`config.mk`:
```
export PLATFORM = ihp-sg13g2
export DESIGN_NAME = iic_reg_seq
export DESIGN_NICKNAME = d
export VERILOG_FILES = /design/src/rtl/iic_reg_seq.sv
export SDC_FILE = /design/constraint.sdc
export NUM_CORES = 1
export LEC_CHECK = 0
export BUFFER_PORTS_ARGS = -buffer_cell sg13g2_buf_4
export CORE_MARGIN = 20
export CORE_UTILIZATION = 30
export DETAILED_ROUTE_END_ITERATION = 10
export HOLD_SLACK_MARGIN = 0.02
export RECOVER_POWER = 100
export SETUP_SLACK_MARGIN = 0.5
export SYNTH_ARGS = -nofsm -noshare
export SYNTH_HDL_FRONTEND = slang
export SYNTH_SLANG_ARGS = --single-unit
```
`constraint.sdc`:
```
create_clock -name i_SysClock -period 1.2 [get_ports i_SysClock]
set_input_delay 0.24 -clock i_SysClock [delete_from_list [all_inputs] [get_ports i_SysClock]]
set_output_delay 0.24 -clock i_SysClock [all_outputs]
set_load 0.02 [all_outputs]
```
`src/rtl/iic_reg_seq.sv`:
```
// ============================================================================
// Module      : iic_reg_seq
// Description : Register read/write sequencer driving an I2C byte-command master.
//               Optional IIC_SEQ_REG16_EN macro adds a high register-address byte.
// Revision    : 1.0 - initial release
// ============================================================================
`default_nettype none

module iic_reg_seq #(
  parameter int TIMEOUT_CNT = 1000000
) (
  input  logic       i_SysClock,
  input  logic       i_Reset,
  input  logic       i_ReqValid,
  output logic       o_ReqReady,
  input  logic       i_ReqRead,
  input  logic [6:0] i_DevAddr,
  input  logic [15:0] i_RegAddr,
  input  logic [7:0] i_WrData,
  output logic       o_RspValid,
  output logic [7:0] o_RspData,
  output logic       o_RspNack,
  output logic       o_RspTimeout,
  output logic       o_MstCmdValid,
  output logic [3:0] o_MstCmd,
  output logic [7:0] o_MstTxByte,
  output logic       o_MstSetAck,
  input  logic       i_MstDone,
  input  logic [7:0] i_MstRxByte,
  input  logic       i_MstGetAck
);

  localparam int CNT_W = (TIMEOUT_CNT < 2) ? 1 : $clog2(TIMEOUT_CNT + 1);
  localparam logic [CNT_W-1:0] c_Limit = CNT_W'(TIMEOUT_CNT);

  typedef enum logic [2:0] {
    PH_IDLE, PH_ISSUE, PH_PULSE, PH_SKIP, PH_WAIT, PH_RSP
  } phase_t;

  typedef enum logic [3:0] {
    ST_START, ST_DEVW, ST_REGH, ST_REGL, ST_WDATA,
    ST_PRESTART, ST_START2, ST_DEVR, ST_RDATA, ST_STOP
  } step_t;

  phase_t r_Phase, w_NextPhase;
  step_t  r_Step, w_NextStep, w_SeqNext;

  logic       r_Read;
  logic [6:0] r_DevAddr;
`ifdef IIC_SEQ_REG16_EN
  logic [15:0] r_RegAddr;
`else
  logic [7:0]  r_RegAddr;
`endif
  logic [7:0] r_WrData;
  logic       r_NackFlag;
  logic [7:0] r_RdByte;
  logic [CNT_W-1:0] r_WdCnt;

  logic       w_Issue, w_SetNack, w_CaptureRd, w_TimeoutHit, w_Timeout, w_IsWrByte;
  logic [3:0] w_StepCmd;
  logic [7:0] w_StepTx;
  logic       w_StepSetAck;
  logic       w_unusedRegHigh;

  assign w_unusedRegHigh = ^i_RegAddr[15:8];
  assign o_ReqReady = (r_Phase == PH_IDLE);
  assign w_Timeout  = (TIMEOUT_CNT != 0) && (r_WdCnt == c_Limit);

  // Command encoding and successor of each step in the nominal sequence.
  always_comb begin
    w_StepCmd    = 4'd0;
    w_StepTx     = 8'h00;
    w_StepSetAck = 1'b0;
    w_IsWrByte   = 1'b0;
    w_SeqNext    = ST_STOP;
    case (r_Step)
      ST_START:    begin w_StepCmd = 4'd1; w_SeqNext = ST_DEVW; end
      ST_DEVW: begin
        w_StepCmd = 4'd2; w_StepTx = {r_DevAddr, 1'b0}; w_IsWrByte = 1'b1;
`ifdef IIC_SEQ_REG16_EN
        w_SeqNext = ST_REGH;
`else
        w_SeqNext = ST_REGL;
`endif
      end
`ifdef IIC_SEQ_REG16_EN
      ST_REGH: begin
        w_StepCmd = 4'd2; w_StepTx = r_RegAddr[15:8]; w_IsWrByte = 1'b1; w_SeqNext = ST_REGL;
      end
`endif
      ST_REGL: begin
        w_StepCmd = 4'd2; w_StepTx = r_RegAddr[7:0]; w_IsWrByte = 1'b1;
        w_SeqNext = r_Read ? ST_PRESTART : ST_WDATA;
      end
      ST_WDATA:    begin w_StepCmd = 4'd2; w_StepTx = r_WrData; w_IsWrByte = 1'b1; w_SeqNext = ST_STOP; end
      ST_PRESTART: begin w_StepCmd = 4'd5; w_SeqNext = ST_START2; end
      ST_START2:   begin w_StepCmd = 4'd1; w_SeqNext = ST_DEVR; end
      ST_DEVR: begin
        w_StepCmd = 4'd2; w_StepTx = {r_DevAddr, 1'b1}; w_IsWrByte = 1'b1; w_SeqNext = ST_RDATA;
      end
      ST_RDATA:    begin w_StepCmd = 4'd3; w_StepSetAck = 1'b1; w_SeqNext = ST_STOP; end
      ST_STOP:     begin w_StepCmd = 4'd4; w_SeqNext = ST_STOP; end
      default:     begin w_StepCmd = 4'd4; w_SeqNext = ST_STOP; end
    endcase
  end

  always_comb begin
    w_NextPhase  = r_Phase;
    w_NextStep   = r_Step;
    w_Issue      = 1'b0;
    w_SetNack    = 1'b0;
    w_CaptureRd  = 1'b0;
    w_TimeoutHit = 1'b0;
    case (r_Phase)
      PH_IDLE: if (i_ReqValid) begin
        w_NextPhase = PH_ISSUE;
        w_NextStep  = ST_START;
      end
      PH_ISSUE: if (i_MstDone) begin
        w_Issue     = 1'b1;
        w_NextPhase = PH_PULSE;
      end
      PH_PULSE: w_NextPhase = PH_SKIP;
      // Master Done is still high in this cycle from before the command.
      PH_SKIP:  w_NextPhase = PH_WAIT;
      PH_WAIT: begin
        if (i_MstDone) begin
          if (r_Step == ST_STOP) begin
            w_NextPhase = PH_RSP;
          end else if (w_IsWrByte && i_MstGetAck) begin
            w_SetNack   = 1'b1;
            w_NextStep  = ST_STOP;
            w_NextPhase = PH_ISSUE;
          end else begin
            w_CaptureRd = (r_Step == ST_RDATA);
            w_NextStep  = w_SeqNext;
            w_NextPhase = PH_ISSUE;
          end
        end else if (w_Timeout) begin
          w_TimeoutHit = 1'b1;
          w_NextPhase  = PH_RSP;
        end
      end
      PH_RSP:  w_NextPhase = PH_IDLE;
      default: w_NextPhase = PH_IDLE;
    endcase
  end

  always_ff @(posedge i_SysClock) begin
    if (i_Reset) begin
      r_Phase       <= PH_IDLE;
      r_Step        <= ST_START;
      r_Read        <= 1'b0;
      r_DevAddr     <= '0;
      r_RegAddr     <= '0;
      r_WrData      <= '0;
      r_NackFlag    <= 1'b0;
      r_RdByte      <= '0;
      r_WdCnt       <= '0;
      o_MstCmdValid <= 1'b0;
      o_MstCmd      <= 4'd0;
      o_MstTxByte   <= 8'h00;
      o_MstSetAck   <= 1'b0;
      o_RspValid    <= 1'b0;
      o_RspData     <= 8'h00;
      o_RspNack     <= 1'b0;
      o_RspTimeout  <= 1'b0;
    end else begin
      r_Phase <= w_NextPhase;
      r_Step  <= w_NextStep;
      if (r_Phase == PH_IDLE && i_ReqValid) begin
        r_Read     <= i_ReqRead;
        r_DevAddr  <= i_DevAddr;
`ifdef IIC_SEQ_REG16_EN
        r_RegAddr  <= i_RegAddr;
`else
        r_RegAddr  <= i_RegAddr[7:0];
`endif
        r_WrData   <= i_WrData;
        r_NackFlag <= 1'b0;
        r_RdByte   <= 8'h00;
      end
      o_MstCmdValid <= w_Issue;
      if (w_Issue) begin
        o_MstCmd    <= w_StepCmd;
        o_MstTxByte <= w_StepTx;
        o_MstSetAck <= w_StepSetAck;
        r_WdCnt     <= '0;
      end else if ((r_Phase == PH_SKIP || r_Phase == PH_WAIT) && r_WdCnt < c_Limit) begin
        r_WdCnt <= r_WdCnt + 1'b1;
      end
      if (w_SetNack)   r_NackFlag <= 1'b1;
      if (w_CaptureRd) r_RdByte   <= i_MstRxByte;
      o_RspValid <= (w_NextPhase == PH_RSP);
      if (w_NextPhase == PH_RSP) begin
        o_RspTimeout <= w_TimeoutHit;
        o_RspNack    <= r_NackFlag & ~w_TimeoutHit;
        o_RspData    <= (w_TimeoutHit || r_NackFlag) ? 8'h00 : r_RdByte;
      end
    end
  end

endmodule

`default_nettype wire

```
**Yosys cells after proc, flatten, opt, wreduce, memory -nomap -nowiden**

Index checks and enable logic that the tools add are counted.

- Word-level logic and storage cells: 87
- Input bits: 45
- Register bits: 85
- Output and inout port bits: 26

- $add $sub $neg: 1
- Equality and inequality tests: 17
- Multiplexer cells: 35
- Bitwise logic cells: 2
- Order comparisons: 1
- Reductions and logical operators: 14

Operators by type and width:

| operator | count |
|---|---|
| 8-bit one-hot mux with 4 select lines | 1 |
| 8-bit two-way mux | 3 |
| 4-bit one-hot mux with 6 select lines | 1 |
| 20-bit by 1-bit adder with 20-bit output, second input constant | 1 |
| 20-bit equality test, second input constant | 1 |
| 20-bit less-than comparator, second input constant | 1 |
| 1-bit two-way mux | 18 |
| 4-bit by 3-bit equality test with 1-bit output, second input constant | 4 |
| 4-bit two-way mux | 4 |
| 3-bit two-way mux | 5 |
| 3-bit one-hot mux with 5 select lines | 1 |
| 3-bit one-hot mux with 4 select lines | 1 |
| 4-bit equality test, second input constant | 2 |
| 4-bit one-hot mux with 2 select lines | 1 |
| 3-bit by 2-bit equality test with 1-bit output, second input constant | 2 |
| 3-bit equality test, second input constant | 2 |
| 2-bit != test, second input constant | 3 |
| 2-bit nonzero test | 3 |
| 4-bit by 1-bit equality test with 1-bit output, second input constant | 1 |
| 4-bit by 2-bit equality test with 1-bit output, second input constant | 1 |
| 4-bit zero test | 1 |
| 4-bit AND reduction | 1 |
| 2-bit OR reduction | 2 |
| 4-bit OR reduction | 1 |
| 6 further kinds | 9 |

**Logic depth before layout (Yosys ltp)**

- Depth after elaboration: 9
- Gate-level depth with buffers: 9
- Depth with buffers taken out: 6

**Least setup slack after synthesis**

No wires, ideal clock.

- Path kind: register -> register
- From: reg r_WdCnt[7]
- To: reg o_RspNack
- Cell stages (with the launch flop): 9
- Library setup time: 0.124 ns
- Buffers on the path: 2
- Slack: -0.026 ns
- Required time: 1.076 ns
- Period minus slack after synthesis: 1.226 ns
- Data arrival time: 1.101 ns
- Cell sequence: dfrbpq_1 > buf_8 > nor4_2 > nand3_1 > nor4_2 > o21ai_1 > buf_4 > or2_1 > a21oi_2

- Word-level cells in the longest chain between the ends: 6
- Elaborated cells on any way between the ends: 10
- Those cells by class: eq/ne (2); mux (6); bitwise (2)

RTL lines:

| item | line | text |
|---|---|---|
| from (decl) | 58 | `logic [CNT_W-1:0] r_WdCnt;` |
| from (signal assigned) | 191 | `r_WdCnt <= r_WdCnt + 1'b1;` |
| 20-bit equality test * | 68 | `assign w_Timeout = (TIMEOUT_CNT != 0) && (r_WdCnt == c_Limit);` |
| parallel branches: the longest is 5 deep, another holds 3-bit one-hot mux with 5 select lines | - |  |
| to (signal assigned) | 198 | `o_RspNack <= r_NackFlag & ~w_TimeoutHit;` |
| to (decl) | 22 | `output logic o_RspNack,` |

Every way passes the cells marked *.
A chain may end at the register's enable or synchronous reset.

**Final worst setup path**

- From: reg r_WdCnt[13]
- To: reg r_WdCnt[10]

- Word-level cells in the longest chain between the ends: 2

RTL lines:

| item | line | text |
|---|---|---|
| 20-bit less-than comparator | 190 | `end else if ((r_Phase == PH_SKIP \|\| r_Phase == PH_WAIT) && r_WdCnt < c_Limit) begin` |
| 1-bit logical AND | 190 |  |

No other way between the ends.

==> impl_metrics.tcl <==
set metrics [dict create \
    vias 4070 \
    place_ws_ps -67.5 \
    fill_cells 1533 \
    setup_tns_ps -1060 \
    fin_util_pct 46.1 \
    critPathKind "reg2reg" \
    crit_path_end_kind "register" \
    grt_max_degree 17 \
    nets 803 \
    tap_cells 0 \
    layout-drive-gt1-share_pct 29.7 \
    powerDensity_nw_per_um2 636 \
    setup_viol 25 \
    syn2layout_area_growth_pct 49.3 \
    rsz0062_at_grt "true" \
    fin_skew_ps 2.71 \
    cts-root-buf "buf_8" \
    synth_top_area_share_pct 51.8 \
    tritoncts "built" \
    yosysSeqAreaShare_pct 51.8 \
    antenna_left 0 \
    worstPathArrival_ps 1450 \
    synth_most_common_cell "dfrbpq_1" \
    ys_ff_latch 84 \
    period_needed_ps 1270 \
    hold_ws_ps 107 \
    dpl_cell_area_um2 10100 \
    core_region_area_um2 25800 \
    synth_common_cells "dfrbpq_1, nand2_1, a21oi_1, nor2_1, o21ai_1" \
    first_global_vias 4133 \
    hpwl_mm 12.5 \
    synth.distinct_cells 39 \
    power_leakage_nw 953 \
    cp_max_fo 5 \
    pin_count 71 \
    place.gp.congestion 0.526 \
    gr-total-overflow 0 \
    avgSynthCellArea_um2 16.1 \
    finalCritPeriodShare_pct 106 \
    num_rows 42 \
    clkSlewWorstSetupHoldPaths_ps 30 \
    cts_buffers 17 \
    syn_inst 493 \
    h-tree-depth 4 \
    portBuffers 61 \
    grt_pass1_wl_mm 26.0 \
    vdd_drop_max_mv 18.0 \
    drv_fanout 1 \
    cts_buffer_depth 2 \
    worst_ep_required_time_ps 1370 \
    violations "fanout limit, setup timing" \
    final_area_um2 11900 \
    synthFlopType "dfrbpq_1" \
    design.die.area_um2 41100 \
    via_per_inst 5.28 \
    fmax_mhz 786 \
    slew_viol_final 0 \
    cap_viol_max_count 0 \
    setup_slack_ps -72.1 \
    yosysWarnings 1 \
    antenna_found_initial 0 \
    track_usage_pct 5.42 \
    n_antenna_cell 0 \
    slew-limit-headroom_pct 91.0 \
    yosys.area.top_type "dfrbpq_1" \
    wire_per_inst_um 21.6 \
    tightest_slew_ps 226 \
    die_w_um 203 \
    wl_mm 16.7 \
    timing_hold_violations_final 0 \
    drtPass1Iterations 4 \
    drt_iter0_drc 153 \
    outcome "finished with violations" \
    synth.cell_area_um2 7950 \
    initial_utilization_pct 30.9 \
    clk_latency_ps 300 \
    die_y_um 203 \
    drcViolationCount 0 \
    crit_path_start_kind "register" \
    hold_path.class "in2reg" \
    synth_top_cells_by_area "dfrbpq_1, nand2_1, a21oi_1" \
    cts.sinks 84 \
]
cell families after synthesis:
| group | count (synthesis) | synth area share [%] |
|---|---|---|
| AO/OA/AOI/OAI | 102 | 12.4 |
| XOR/XNOR | 11 | 2.01 |
| other | 2 | 0.183 |
| flip-flops | 84 | 51.8 |
| AND/OR/NAND/NOR | 245 | 27.4 |
| buffers and inverters | 48 | 6.05 |
| multiplexers | 1 | 0.251 |
repair_timing:
item,4_1_cts,5_1_grt
setup endpoints to repair,109,109
setup buffers,36,14
gates resized for setup,95,32
pin swaps,61,24
hold buffers,0,0
endpoints found under the hold margin,0,0
final cells by class:
| class | count | area [um2] | share of cell area, % |
|---|---|---|---|
| multi-input combinational | 359 | 3680 | 31.0 |
| timing repair buffer | 202 | 2550 | 21.5 |
| inverter | 9 | 54.4 | 0.458 |
| tie | 85 | 617 | 5.20 |
| clock buffer | 20 | 771 | 6.49 |
| clock inverter | 12 | 65.3 | 0.550 |
| sequential | 84 | 4140 | 34.8 |
cells in the final DEF (no fill, tap or decap), types with 3 or more instances in the layout:
cell	n
buf_1	98
tiehi	84
dfrbpq_1	73
nand2_2	48
a21oi_1	44
buf_8	44
buf_4	43
nand2_1	37
nor2_1	37
o21ai_1	29
nand4_1	20
buf_2	20
inv_1	18
nand3_1	18
buf_16	17
and2_1	12
a22oi_1	12
a21oi_2	11
nor3_1	11
dfrbpq_2	11
nor3_2	9
nand3b_1	9
xor2_1	9
nor2_2	8
or3_1	6
nor2b_2	5
nand2b_1	5
nor4_2	4
nor2b_1	4
inv_2	3
a221oi_1	3
a21o_1	3
or2_1	3
or4_1	3
flip-flops by register name (all words and copies together), names as in the netlist:
register       count
r_Read             1
o_MstTxByte        8
r_RdByte           8
r_DevAddr          7
r_Phase            3
o_RspNack          1
o_RspValid         1
r_NackFlag         1
o_MstCmd           3
o_MstSetAck        1
r_WrData           8
r_Step             4
r_WdCnt           20
r_RegAddr          8
o_RspTimeout       1
o_RspData          8
o_MstCmdValid      1
path summary, 6_finish.rpt:
check                                 from                        to  slack [ps]  depth (start not counted)
setup / recovery  r_WdCnt[13]$_SDFFE_PP0P_  r_WdCnt[10]$_SDFFE_PP0P_         -70                          7
hold / removal                 i_WrData[7]  r_WrData[7]$_SDFFE_PP0P_         110                          3
setup reg to reg  r_WdCnt[13]$_SDFFE_PP0P_  r_WdCnt[10]$_SDFFE_PP0P_         -70                          7
hold reg to reg   r_WdCnt[19]$_SDFFE_PP0P_  r_WdCnt[19]$_SDFFE_PP0P_         300                          2
critical path: stages, from the launching register on:
cell	delay, ps
dfrbpq_1	170
or2_2	140
a21o_1	120
a221oi_1	210
nand3_1	150
buf_2	140
or3_1	150
a21oi_2	70
per-layer routing:
| metal | wire [um] | vias up | GRT usage, % | share of wire [%] |
|---|---|---|---|---|
| Metal1 | - | 2217 | - | - |
| Metal2 | 9230 | 1788 | 13.7 | 55 |
| Metal3 | 7060 | 65 | 8.55 | 42 |
| Metal4 | 370 | 0 | 0 | 2.2 |
| Metal5 | 0 | - | 0 | 0 |
through the flow:
stage	power [mW]	instances
3_3_place_gp	4.50	689
4_1_cts	7.61	757
2_1_floorplan	4.33	576
6_report	7.55	771
3_5_place_dp	4.51	689
5_1_grt	7.79	771
power breakdown:
part           internal, mW  total (mW)  switching [mW]
registers              3.92        3.96          0.0416
clock network          2.05        2.95           0.902
logic                 0.326       0.635           0.309
total                  6.30        7.55            1.25
Note: power is estimated with default switching activity, not from simulation.
